File: src/rtl/mem_arb_pkg.sv
// Shared types for the fetch/data memory port arbiter.
// Holds FSM state, owner encoding and counter sizing.
package mem_arb_pkg;

  typedef enum logic [1:0] {
    IDLE,
    REQ,
    RSP
  } arb_state_e;

  typedef enum logic {
    OWN_IF,
    OWN_D
  } arb_owner_e;

  function automatic int starve_cnt_w(input int limit);
    return $clog2(limit + 1);
  endfunction

endpackage

File: src/rtl/mem_arb_select.sv
// Winner selection between fetch and data requests,
// with the saturating fetch-starvation counter.
module mem_arb_select
  import mem_arb_pkg::*;
#(
  parameter int STARVE_LIMIT = 4
) (
  input  logic clk,
  input  logic rst,
  input  logic if_req_i,
  input  logic d_req_i,
  input  logic arb_en_i,
  output logic win_d_o,
  output logic win_if_o
);

  localparam int CW = starve_cnt_w(STARVE_LIMIT);
  localparam logic [CW-1:0] LIM = CW'(STARVE_LIMIT);

  logic [CW-1:0] cnt_q;
  logic [CW-1:0] cnt_d;
  logic          starved;

  assign starved  = if_req_i && (cnt_q == LIM);
  assign win_d_o  = arb_en_i && d_req_i && !starved;
  assign win_if_o = arb_en_i && if_req_i && !win_d_o;

  // Only data wins against a waiting fetch accumulate.
  always_comb begin
    cnt_d = cnt_q;
    if (arb_en_i) begin
      if (win_d_o && if_req_i) begin
        cnt_d = (cnt_q == LIM) ? cnt_q : cnt_q + 1'b1;
      end else begin
        cnt_d = '0;
      end
    end
  end

  always_ff @(posedge clk or posedge rst) begin
    if (rst) begin
      cnt_q <= '0;
    end else begin
      cnt_q <= cnt_d;
    end
  end

endmodule

File: src/rtl/mem_port_arbiter.sv
// Shares one memory port between fetch and data/LSU,
// one outstanding access, responses routed to the issuer.
module mem_port_arbiter
  import mem_arb_pkg::*;
#(
  parameter int DWIDTH       = 32,
  parameter int AWIDTH       = 32,
  parameter int STARVE_LIMIT = 4
) (
  input  logic                clk,
  input  logic                rst,
  input  logic                if_req_i,
  input  logic [AWIDTH-1:0]   if_addr_i,
  output logic                if_gnt_o,
  output logic                if_rvalid_o,
  output logic [DWIDTH-1:0]   if_rdata_o,
  input  logic                d_req_i,
  input  logic                d_we_i,
  input  logic [AWIDTH-1:0]   d_addr_i,
  input  logic [DWIDTH-1:0]   d_wdata_i,
  input  logic [DWIDTH/8-1:0] d_be_i,
  output logic                d_gnt_o,
  output logic                d_rvalid_o,
  output logic [DWIDTH-1:0]   d_rdata_o,
  output logic                mem_req_o,
  output logic                mem_we_o,
  output logic [AWIDTH-1:0]   mem_addr_o,
  output logic [DWIDTH-1:0]   mem_wdata_o,
  output logic [DWIDTH/8-1:0] mem_be_o,
  input  logic                mem_gnt_i,
  input  logic                mem_rvalid_i,
  input  logic [DWIDTH-1:0]   mem_rdata_i
);

  arb_state_e          state_q;
  arb_owner_e          owner_q;
  logic                req_q;
  logic                we_q;
  logic [AWIDTH-1:0]   addr_q;
  logic [DWIDTH-1:0]   wdata_q;
  logic [DWIDTH/8-1:0] be_q;

  logic arb_en;
  logic win_d;
  logic win_if;
  logic in_req;
  logic in_rsp;
  logic own_d;

  assign arb_en = (state_q == IDLE);
  assign in_req = (state_q == REQ);
  assign in_rsp = (state_q == RSP);
  assign own_d  = (owner_q == OWN_D);

  mem_arb_select #(
    .STARVE_LIMIT(STARVE_LIMIT)
  ) u_sel (
    .clk     (clk),
    .rst     (rst),
    .if_req_i(if_req_i),
    .d_req_i (d_req_i),
    .arb_en_i(arb_en),
    .win_d_o (win_d),
    .win_if_o(win_if)
  );

  // Request fields are captured once at arbitration and
  // held untouched until the memory accepts them.
  always_ff @(posedge clk or posedge rst) begin
    if (rst) begin
      state_q <= IDLE;
      owner_q <= OWN_IF;
      req_q   <= 1'b0;
      we_q    <= 1'b0;
      addr_q  <= '0;
      wdata_q <= '0;
      be_q    <= '0;
    end else begin
      unique case (state_q)
        IDLE: begin
          if (win_d) begin
            owner_q <= OWN_D;
            req_q   <= 1'b1;
            we_q    <= d_we_i;
            addr_q  <= d_addr_i;
            wdata_q <= d_wdata_i;
            be_q    <= d_be_i;
            state_q <= REQ;
          end else if (win_if) begin
            owner_q <= OWN_IF;
            req_q   <= 1'b1;
            we_q    <= 1'b0;
            addr_q  <= if_addr_i;
            wdata_q <= '0;
            be_q    <= '1;
            state_q <= REQ;
          end
        end
        REQ: begin
          if (mem_gnt_i) begin
            req_q   <= 1'b0;
            state_q <= RSP;
          end
        end
        RSP: begin
          if (mem_rvalid_i) begin
            state_q <= IDLE;
          end
        end
        default: begin
          state_q <= IDLE;
        end
      endcase
    end
  end

  assign mem_req_o   = req_q;
  assign mem_we_o    = we_q;
  assign mem_addr_o  = addr_q;
  assign mem_wdata_o = wdata_q;
  assign mem_be_o    = be_q;

  assign if_gnt_o = in_req && mem_gnt_i && !own_d;
  assign d_gnt_o  = in_req && mem_gnt_i && own_d;

  // Responses outside RSP are stray and never forwarded.
  assign if_rvalid_o = in_rsp && !own_d && mem_rvalid_i;
  assign d_rvalid_o  = in_rsp && own_d && mem_rvalid_i;
  assign if_rdata_o  = (in_rsp && !own_d) ? mem_rdata_i : '0;
  assign d_rdata_o   = (in_rsp && own_d) ? mem_rdata_i : '0;

endmodule

File: config.mk
export PLATFORM = ihp-sg13g2
export DESIGN_NAME = mem_port_arbiter
export DESIGN_NICKNAME = d
export VERILOG_FILES = /design/src/rtl/mem_arb_pkg.sv /design/src/rtl/mem_arb_select.sv /design/src/rtl/mem_port_arbiter.sv
export SDC_FILE = /design/constraint.sdc
export NUM_CORES = 1
export LEC_CHECK = 0
export BUFFER_PORTS_ARGS = -buffer_cell sg13g2_buf_2
export CAP_MARGIN = 20
export CORE_AREA = 30 30 173 176
export CTS_CLUSTER_DIAMETER = 60
export CTS_CLUSTER_SIZE = 5
export DETAILED_ROUTE_END_ITERATION = 8
export DIE_AREA = 0 0 203 206
export GPL_ROUTABILITY_DRIVEN = 0
export GPL_TIMING_DRIVEN = 0
export PLACE_DENSITY = 0.66
export SLEW_MARGIN = 20
export SYNTH_ARGS = -nofsm -noshare
export SYNTH_HDL_FRONTEND = slang
export SYNTH_SLANG_ARGS = --single-unit
File: constraint.sdc
create_clock -name clk -period 4.9 [get_ports clk]
set_clock_uncertainty 0.05 [all_clocks]
set_input_delay 0.49 -clock clk [delete_from_list [all_inputs] [get_ports clk]]
set_output_delay 0.49 -clock clk [all_outputs]
set_load 0.005 [all_outputs]
# Word level (Yosys, flattened, before mapping)
# Index checks and enable logic that the tools add are counted.
word_totals:
  register_bits: 76
  in_bits: 139
  out_inout_bits: 138
  wordCells: 61
op_classes:
  addsub: 1
  eq_ne: 7
  mux: 22
  n_reduce_logical: 23
ops:
  columns: ["op", "count"]
  rows:
  - ["32-bit 2-to-1 mux", 6]
  - ["1-bit logical AND", 13]
  - ["2-bit 2-to-1 mux", 4]
  - ["4-bit 2-to-1 mux", 2]
  - ["1-bit 2-to-1 mux", 6]
  - ["3-bit 2-to-1 mux", 2]
  - ["2-bit != test, second input constant", 3]
  - ["2-bit one-hot mux with 3 select lines", 1]
  - ["3-bit AND reduction", 2]
  - ["2-bit AND reduction", 2]
  - ["2-bit nonzero test", 2]
  - ["3-bit by 1-bit adder with 3-bit output, second input constant", 1]
  - ["3-bit equality test, second input constant", 1]
  - ["1-bit zero test", 3]
  - ["3-bit != test, second input constant", 1]
  - ["2-bit by 1-bit equality test with 1-bit output, second input constant", 1]
  - ["2-bit equality test, second input constant", 1]
  - ["2-bit zero test", 1]
  - ["1-bit one-hot mux with 2 select lines", 1]

# Logic depth before layout (Yosys ltp)
# Gate-level depths: netlist (run 1).
depth:
  ltp_word: 9
  depth_mapped: 8
  depth_no_buf: 4

# Modules after synthesis
# A second synthesis (run 1) with hierarchy kept.
hier_totals:
  cells_unflattened: 381
  hier_area_um2: 6939.9
modules_own_cells:
  columns: ["mod", "n_inst", "cells_per_inst", "area_per_inst_um2"]
  rows:
  - ["mem_port_arbiter", 1, 356, 6586.1]
  - ["mem_arb_select", 1, 25, 353.8]

# Worst setup path after synthesis (run 1)
# OpenSTA, ideal clock, no wires.
synth_path:
  path_kind: "input to output"
  start: "input port mem_gnt_i"
  end: "output port d_gnt_o"
  arrival_ns: 0.753
  slack_ns: 3.607
  path_stages: 3
  path_buffers: 0
  path_cell_list: "nor2b_1 -> nand2_1 -> nor2_1"
synth_via:
  elab_chain_len: 2
synth_lines:
  columns: ["item", "line_no", "text"]
  rows:
  - ["start: declaration", "mem_port_arbiter.sv:30", "input logic mem_gnt_i,"]
  - ["1-bit logical AND (2 in series)", "mem_port_arbiter.sv:124", "assign d_gnt_o = in_req && mem_gnt_i && own_d;"]
  - ["end: declaration", "mem_port_arbiter.sv:22", "output logic d_gnt_o,"]
# Every way passes these cells.

# Worst setup path in the final report (run 1)
layout_path:
  start: "register state_q[0]"
  end: "output port d_rdata_o[26]"
layout_via:
  elab_chain_len: 3
layout_lines:
  columns: ["item", "line_no", "text"]
  rows:
  - ["start: declaration", "mem_port_arbiter.sv:35", "arb_state_e state_q;"]
  - ["start signal: assignment", "mem_port_arbiter.sv:71", "state_q <= IDLE;"]
  - ["start signal: assignment", "mem_port_arbiter.sv:88", "state_q <= REQ;"]
  - ["start signal: assignment", "mem_port_arbiter.sv:96", "state_q <= REQ;"]
  - ["2-bit equality test", "mem_port_arbiter.sv:52", "assign in_rsp = (state_q == RSP);"]
  - ["1-bit logical AND", "mem_port_arbiter.sv:130", "assign d_rdata_o = (in_rsp && own_d) ? mem_rdata_i : '0;"]
  - ["32-bit 2-to-1 mux", "mem_port_arbiter.sv:130", null]
  - ["end: declaration", "mem_port_arbiter.sv:24", "output logic [DWIDTH-1:0] d_rdata_o,"]
# Every way passes these cells.

==> metrics.csv, run 1 <==
metric,value,unit
final worst-path cycle share,0.392,
sequential area share after synthesis,0.534,
Clock Latency Late Sink,0.29,ns
Final WS setup,2.98,ns
die width,203,um
CP startpoint kind,flop,
Vias,4188,
Die ar.,0.0418,sq mm
vias per cell,5.48,
1st-iter DRT viols,237,
residual DRC count,0,
Max Root-Sink Buffers,2,
vias in the first global route,4354,
Worst EP required,4.36,ns
dpl ws,2.97,ns
Syn Area/Cell,16.5,sq um
DR pass1 iterations,4,
Storage cell area,0.00372,sq mm
DP Wirelength,22.2,mm
H-tree depth,4,
clk sinks,76,
failing checks,fanout limit,
Core ar.,0.0205,sq mm
simple-gate share of the synthesized area,0.261,
# setup viols final,0,
CTS tree,done,
compound-gate portion of the synthesized area,0.146,
peak supply drop,3.17,mV
grt ovf,0,
layout filler cell count,1196,
CP Data Arrival Time,1.38,ns
total CTS buffers,17,
Area growth syn-to-layout,51.5,%
I/O pins,277,
Die H,206,um
Post-Route WL,25.8,mm
Core Rows,38,
PwrDens,274,mW/mm^2
Worst Path Max Fanout,8,
Buffers on Ports,276,
first-pass GRT wire length,36.3,mm
nets,901,
pin count of the biggest net entering global routing,17,
max-slew violations,0,
Mapped Area,0.00698,sq mm
worst slew pin tran,0.280,ns
initial antenna violation count,0,
PostCTS Resize Cnt,0,
Antenna Violating Nets Remaining,0,
"CTS clk-pin slew, worst paths",0.03,ns
worst min path class,flop to flop,
hold buffer count at cts,0,
diode count,0,
RSZ-0062 raised after global routing,no,
total number of yosys warnings,1,
Slew headroom,0.888,
area of the multi-input gates,0.00289,sq mm
critical path class,flop to output port,
largest family of logic cells by synthesized area,simple AND/OR/NAND/NOR gates,
post-synthesis xor/xnor area fraction,0.00208,
layout cell share with drive strength beyond 1,0.398,
mux cell area share after synthesis,0.00520,
Max Cap Viol,0,
LEAKAGE,695,nW
synthesized flop and latch total,76,
final hold viol count,0,
Achievable Freq,521,MHz
Tapcells,0,
"Net Count, Synth",562,
fin crit period,1.92,ns
Root Driver,buf_8,
CP Capture Type,output port,
synth unique cells,21,
status,"finished, violations left",
Post-CTS Setup Repair Bufs,0,
max-fanout violation count,1,
post-route setup TNS,0,ns
Starting Density,0.341,
Syn Inst Count,423,
GR Util All Layers,0.0805,
WL per Instance,33.8,um
report_power, final:
group	internal [mW]	switching (mW)
Combinational	0.447	0.458
Clock	0.490	0.211
Sequential	1.20	0.0898
Total	2.14	0.758
path summary, 6_finish.rpt:
| check | startpoint | endpoint | slack (ns) | depth (start not counted) |
|---|---|---|---|---|
| worst min-delay path | u_sel.cnt_q[2] | u_sel.cnt_q[2] | 0.26 | 2 |
| max in group asynchronous | rst | mem_wdata_o[29] | 3.29 | 7 |
| worst max-delay path | state_q[0] | d_rdata_o[26] | 2.98 | 6 |
| worst max register to register | state_q[0] | mem_addr_o[21] | 3.31 | 10 |
| min in group asynchronous | rst | mem_addr_o[31] | 0.51 | 3 |
| worst min register to register | u_sel.cnt_q[2] | u_sel.cnt_q[2] | 0.26 | 2 |
cells in the final DEF (no fill, tap or decap), drive strengths merged:
master	count
nand2	4
nor2	108
a21oi	6
nor2b	37
xnor2	1
buf	370
and2	68
nand4	2
inv	13
or2	2
nand2b	1
mux2	2
a21o	34
a221oi	32
nand3	1
dfrbpq	76
o21ai	7
stage by stage:
stage	cell area, sq um	hold WS [ns]	std cells	util	total power [mW]
2_1_floorplan	6980	0.228	423	-	1.72
3_3_place_gp	9480	0.243	699	0.463	2.15
3_5_place_dp	9800	0.250	743	0.479	2.21
4_1_cts	10600	0.260	764	0.516	2.92
5_1_grt	10600	0.270	764	0.516	3.06
6_report	10600	0.256	764	0.516	2.90
critical path, cell delays in order (launching register included):
cell and delay, ns:
dfrbpq_1 0.21, nand2b_1 0.13, nor2_1 0.21, buf_1 0.15, buf_1 0.17, and2_1 0.13, buf_2 0.09
logic make-up after synthesis:
family                 Yosys count
XOR/XNOR                         1
flip-flops                      76
AO/OA/AOI/OAI                   79
buffers and inverters           42
multiplexers                     2
AND/OR/NAND/NOR                223
synthesized netlist by cell type:
master	number	area [sq um]
or2_1	2	18.1
a221oi_1	32	464
mux2_1	2	36.3
nor2_1	108	784
xnor2_1	1	14.5
a21o_1	34	432
buf_8	3	70.8
a21oi_2	1	14.5
nand3_1	1	9.07
dfrbpq_1	76	3720
buf_2	5	45.4
nand4_1	2	21.8
o21ai_1	7	63.5
and2_1	68	617
buf_4	2	29.0
nand2b_1	1	9.07
a21oi_1	5	45.4
inv_1	9	49.0
nor2b_1	37	336
nand2_1	4	29.0
buf_1	23	167
state kept, by name, summed over array words and instances, names as in the netlist:
name,flops
mem_we_o,1
u_sel.cnt_q,3
state_q,2
mem_wdata_o,32
mem_req_o,1
mem_be_o,4
own_d,1
mem_addr_o,32
layout make-up:
cell class / count / area share
Sequential cell: 76 / 0.352
Multi-Input combinational cell: 305 / 0.274
Timing Repair Buffer: 320 / 0.267
Clock buffer: 17 / 0.0709
Buffer: 33 / 0.0295
Inverter: 9 / 0.00463
Clock inverter: 4 / 0.00206
routing by layer:
layer,up-vias,GRT usage,wire [um]
Metal3,67,0.138,12700
Metal2,1973,0.189,12600
Metal4,0,0,437
Metal5,-,0,0
Metal1,2148,-,-
No activity file was read; power rests on OpenSTA's default activity.
==> run 2: changes to the inputs <==
ABC_AREA = 1   (was not set)
CORE_AREA = 30 30 180 183   (was 30 30 173 176)
DIE_AREA = 0 0 210 213   (was 0 0 203 206)
PLACE_DENSITY = not set   (was 0.66)
clock period = 1.93 ns   (was 4.9 ns; I/O delays follow)
==> run 2 against run 1 <==
Effect of this change: the run still ends with fanout limit unresolved; design area grew 10%; first-iteration DRC count shrank 11%; count of clock-buffer cells in the layout is the same; utilization shrank 0.23 points; global-route usage shrank 0.21 points; combinational power grew to 2.7 times the previous value; final cell count grew 23%; non-clock buffer count grew 27; die area grew 7.0%; critical endpoint is now mem_addr_o[19]; largest power group unchanged.
==> metrics.csv, run 2 <==
metric,value,unit
status,"finished, violations left",
failing checks,fanout limit,
final hold viol count,0,
Area growth syn-to-layout,50.8,%
Post-Layout Inst Area,0.0116,sq mm
GR Util All Layers,0.0783,
FF-to-FF path depth,13,
grt ovf,0,
nets,1078,
top cell type by total area after synthesis,dfrbpq_1,
DP Cell Count,901,
Worst R2R End,mem_addr_o[19],
Syn Inst Count,579,
layout cell share with drive strength beyond 1,0.367,
R2R Path Start,u_sel.cnt_q[2],
CP Capture Type,flop,
max-fanout violation count,1,
Max Root-Sink Buffers,2,
Mapped Area,0.00772,sq mm
routed wl Metal4,332,um
Post-synth top cells,"nand2_1 (150), nor2_1 (133), dfrbpq_1 (76)",
Hold Crit Depth,3,
synthesized flop and latch total,76,
Post-CTS Setup Repair Bufs,0,
worst slew pin tran,0.267,ns
most common cell in the netlist,nand2_1,
max-slew violations,0,
initial antenna violation count,0,
Vias,4659,
Finished Layout Cells,941,
DP Area,0.0106,sq mm
CP startpoint kind,flop,
sequential share of power,0.436,
Pint,5.48,mW
vias per cell,4.95,
Antenna Violating Nets Remaining,0,
RSZ-0062 raised after global routing,no,
clock power share,0.236,
top_reg_cell synth,dfrbpq_1,
sw frac,0.276,
critical path class,flop to flop,
H-tree depth,4,
r2r setup slk,0.35,ns
CP startpoint,u_sel.cnt_q[2],
die width,210,um
Worst Min Path Start,d_wdata_i[7],
Die ar.,0.0447,sq mm
routed length on Metal3,13.7,mm
Worst Hold Margin,0.0199,ns
CP Data Arrival Time,1.71,ns
final worst-path cycle share,0.818,
Starting Density,0.341,
Clock Latency Late Sink,0.29,ns
WHS Endpoint,mem_wdata_o[7],
clk sinks,76,
compound-gate portion of the synthesized area,0.0223,
1st-iter DRT viols,210,
first-pass GRT wire length,37.6,mm
diode count,0,
LEAKAGE,766,nW
CTS tree,done,
PostCTS Resize Cnt,0,
"CTS clk-pin slew, worst paths",0.03,ns
vias in the first global route,4850,
Root Driver,buf_8,
net switching power,2.09,mW
post-synthesis xor/xnor area fraction,0.00376,
total number of yosys warnings,1,
Slew headroom,0.894,
max layer used,Metal4,
Worst Path Max Fanout,8,
Tapcells,0,
Core Rows,40,
peak supply drop,16.9,mV
total CTS buffers,17,
DP Wirelength,22.9,mm
Max Cap Viol,0,
Synth area leaders,"dfrbpq_1 (48%), nand2_1 (14%), nor2_1 (13%), nand3_1 (4.3%), inv_1 (4.2%)",
Post-Route WL,27.0,mm
sequential area share after synthesis,0.482,
pin count of the biggest net entering global routing,17,
Buffers on Ports,276,
area share of the largest cell type after synthesis,0.482,
WL per Instance,28.7,um
# setup viols final,0,
residual DRC count,0,
synth unique cells,19,
simple-gate share of the synthesized area,0.388,
"Net Count, Synth",718,
Worst EP required,2.06,ns
"commonest non-fill, non-tap cells in the layout","buf_2 (289), nand2_1 (150), nor2_1 (133)",
I/O pins,277,
worst min path class,input port to flop,
DR pass1 iterations,4,
WL Metal2,12.9,mm
fin util,0.514,
Achievable Freq,633,MHz
fin crit period,1.58,ns
Syn Area/Cell,13.3,sq um
Core ar.,0.0226,sq mm
hold buffer count at cts,10,
mux cell area share after synthesis,0,
PwrDens,651,mW/mm^2
Die H,213,um
Comb power frac,0.327,
"leading cell type in the layout, fill and taps excluded",buf_2,
largest family of logic cells by synthesized area,simple AND/OR/NAND/NOR gates,
==> run 2: cell types whose count changed after synthesis, moves of 8 or more <==
cell / previous run / this run
nand2_2: 0 / 20
a21oi_1: 5 / 17
nand2_1: 4 / 150
and2_1: 68 / 0
nand3_1: 1 / 37
buf_2: 5 / 13
inv_1: 9 / 59
a21o_1: 34 / 0
nor3_1: 0 / 20
buf_1: 23 / 12
nor2_1: 108 / 133
nor2b_1: 37 / 18
a221oi_1: 32 / 0
==> run 2: how the worst max path moves through the flow <==
stage          depth (start not counted)  slack [ns]        endpoint
5_1_grt                                7        0.23  if_rdata_o[25]
4_1_cts                                7        0.34  if_rdata_o[25]
2_1_floorplan                          1        0.16   mem_addr_o[0]
6_report                              13        0.35  mem_addr_o[19]
3_5_place_dp                          10        0.24   mem_addr_o[2]
3_3_place_gp                           2       -0.53  mem_addr_o[22]
==> run 2: cell families (layout without fill, tap and decap cells) <==
logic type | count (synthesis) | count (layout)
flip-flops | 76 | 76
XOR/XNOR | 2 | 2
AND/OR/NAND/NOR | 382 | 382
buffers and inverters | 100 | 462
AO/OA/AOI/OAI | 19 | 19
==> run 2: metrics by stage <==
step           setup slack, ns  power [mW]  TNS (ns)
6_report                 0.350        7.58         0
5_1_grt                  0.228        8.03         0
4_1_cts                  0.339        7.64         0
3_5_place_dp             0.244        5.82         0
3_3_place_gp            -0.528        5.69    -39.02
2_1_floorplan            0.158        4.56         0
==> run 2: power groups by stage <==
stage | registers [mW] | clock network (mW) | logic [mW]
finish | 3.31 | 1.79 | 2.48
global route | 3.36 | 1.89 | 2.78
CTS | 3.31 | 1.82 | 2.51
detailed placement | 3.33 | 0 | 2.49
global placement | 3.32 | 0 | 2.37
floorplan | 3.31 | 0 | 1.25
==> run 2: per-layer routing <==
layer,vias up,global-route usage
Metal3,44,0.143
Metal5,-,0
Metal2,2089,0.173
Metal4,0,0
Metal1,2526,-
==> run 2: critical path, cell delays in order, from the launching register on <==
cell and delay, ns:
dfrbpq_1 0.19, nand2_1 0.07, inv_1 0.04, nand2_1 0.05, buf_2 0.08, buf_1 0.14
nand2_1 0.06, buf_4 0.09, buf_1 0.18, buf_4 0.16, buf_1 0.18, nand2_1 0.09
nor2b_1 0.07, nor2_1 0.03
==> run 2: cell type report <==
cell class,count,area (sq um)
timing repair buffer,341,3150
clock inverter,4,21.8
sequential,76,3720
clock buffer,17,749
multi-input combinational,403,3200
fill,1375,11000
buffer,39,463
inverter,61,339
==> run 3: changes to the inputs <==
clock period = 1.7 ns   (was 1.93 ns; I/O delays follow)
==> run 3 against run 2 <==
Effect of this change: the flow still finishes with violations (fanout limit); utilization rose by 1.9 points; design area rose by 3.6%; first-iteration DRC count rose by 5.7%; sequential cell count did not move; via count rose by 3.1%; power rose by 13%; wire length rose by 0.87%; count of clock-buffer cells in the layout did not move; clock power rose by 13%; global-route usage rose by 0.095 points.
==> metrics.csv, run 3 (synthesis gave the netlist of run 2 again) <==
metric,value,unit
Buffers on Ports,276,
worst min path class,input port to flop,
max layer used,Metal5,
die width,210,um
Antenna Violating Nets Remaining,0,
vias per cell,4.97,
residual DRC count,0,
grt ovf,0,
Area growth syn-to-layout,56.2,%
Pint,6.26,mW
Die H,213,um
"CTS clk-pin slew, worst paths",0.03,ns
R2R Path Start,state_q[1],
Max Cap Viol,0,
final worst-path cycle share,0.909,
Worst Path Max Fanout,8,
Root Driver,buf_8,
nets,1104,
area of the multi-input gates,0.00320,sq mm
H-tree depth,4,
r2r setup slk,0.16,ns
fin util,0.533,
initial antenna violation count,0,
Tapcells,0,
clock power share,0.234,
net switching power,2.34,mW
layout filler cell count,1334,
CTS tree,done,
max-slew violations,0,
failing checks,fanout limit,
Max Root-Sink Buffers,2,
CP Data Arrival Time,1.67,ns
worst slew pin tran,0.247,ns
Core Rows,40,
critical path class,flop to flop,
1st-iter DRT viols,222,
Worst EP required,1.83,ns
Storage cell area,0.00372,sq mm
fin crit period,1.54,ns
DR pass1 iterations,4,
Comb power frac,0.330,
CP startpoint,state_q[1],
WL per Instance,28.1,um
GR Util All Layers,0.0793,
Starting Density,0.341,
Clock Latency Late Sink,0.29,ns
total CTS buffers,17,
status,"finished, violations left",
Die ar.,0.0447,sq mm
Achievable Freq,647,MHz
diode count,0,
Post-CTS Setup Repair Bufs,0,
CP startpoint kind,flop,
Slew headroom,0.902,
Final WS setup,0.155,ns
dpl ws,0.0779,ns
post-route setup TNS,0,ns
CP Capture Type,flop,
"leading cell type in the layout, fill and taps excluded",buf_2,
Critical Path Sink,mem_wdata_o[6],
peak supply drop,8.32,mV
clk sinks,76,
pin count of the biggest net entering global routing,17,
RSZ-0062 raised after global routing,no,
# setup viols final,0,
Core ar.,0.0226,sq mm
layout cell share with drive strength beyond 1,0.359,
Vias,4803,
DP Wirelength,22.8,mm
LEAKAGE,750,nW
Post-Route WL,27.2,mm
sequential share of power,0.436,
Pwr Total,8.60,mW
routed length on Metal3,13.3,mm
final hold viol count,0,
I/O pins,277,
WL Metal2,12.9,mm
PwrDens,713,mW/mm^2
first-pass GRT wire length,38.3,mm
FF-to-FF path depth,13,
max-fanout violation count,1,
"commonest non-fill, non-tap cells in the layout","buf_2 (290), nand2_1 (150), nor2_1 (133)",
vias in the first global route,4935,
routed wl Metal4,1.00,mm
Worst R2R End,mem_wdata_o[6],
sw frac,0.273,
==> run 3: cell types whose count changed in the layout (fill, tap and decap cells not counted) <==
cell and delta:
dlygate4sd3_1 +25, inv_2 +1, inv_1 -1, buf_2 +1
==> run 3: critical path: stages, from the launching register on <==
cell and delay [ns]:
dfrbpq_1 0.19, buf_8 0.08, nor2_2 0.05, nand2_2 0.04, buf_4 0.08, buf_1 0.17
nor2_2 0.09, buf_8 0.09, nor2_2 0.06, buf_8 0.10, buf_8 0.07, buf_1 0.22
nand2_2 0.09, nand2_1 0.04
==> run 3: layout make-up <==
class,count,area share
Clock inverter,4,0.00181
Inverter,61,0.0283
Buffer,39,0.0384
Clock buffer,17,0.0621
Sequential cell,76,0.309
Timing Repair Buffer,367,0.296
Multi-Input combinational cell,403,0.265
==> run 3: routing by layer <==
| metal | GRT usage | vias to the layer above |
|---|---|---|
| Metal5 | 0 | - |
| Metal4 | 0.00521 | 2 |
| Metal3 | 0.138 | 94 |
| Metal2 | 0.179 | 2120 |
| Metal1 | - | 2587 |
==> run 3: worst min path at each step <==
stage                    startpoint               to  slack [ns]  cells after the start
finish                  d_addr_i[1]    mem_addr_o[1]        0.01                      3
global route           d_addr_i[19]   mem_addr_o[19]       0.003                      3
CTS                    d_addr_i[21]   mem_addr_o[21]       0.002                      3
detailed placement  mem_wdata_o[29]  mem_wdata_o[29]        0.23                      2
global placement     mem_wdata_o[6]   mem_wdata_o[6]        0.22                      2
floorplan           mem_wdata_o[16]  mem_wdata_o[16]        0.22                      2
==> run 3: power groups by stage <==
stage | combinational (mW) | sequential (mW) | clock, mW
2_1_floorplan | 1.42 | 3.75 | 0
3_3_place_gp | 2.68 | 3.75 | 0
3_5_place_dp | 2.82 | 3.76 | 0
4_1_cts | 2.88 | 3.75 | 2.05
5_1_grt | 3.18 | 3.81 | 2.12
6_report | 2.84 | 3.75 | 2.02
==> run 3: through the flow <==
step / cells / instance area, sq um / hold WS [ns]
floorplan: 579 / 7720 / 0.222
global placement: 855 / 10200 / 0.224
detailed placement: 902 / 10600 / 0.228
CTS: 967 / 12100 / 0.00233
global route: 967 / 12100 / 0.00334
finish: 967 / 12100 / 0.0145
==> run 3: repair_timing <==
item                                   4_1_cts  5_1_grt
endpoints found under the hold margin       44        0
setup endpoints to repair                    0        9
hold buffers                                44        0
resized for setup                            0        1
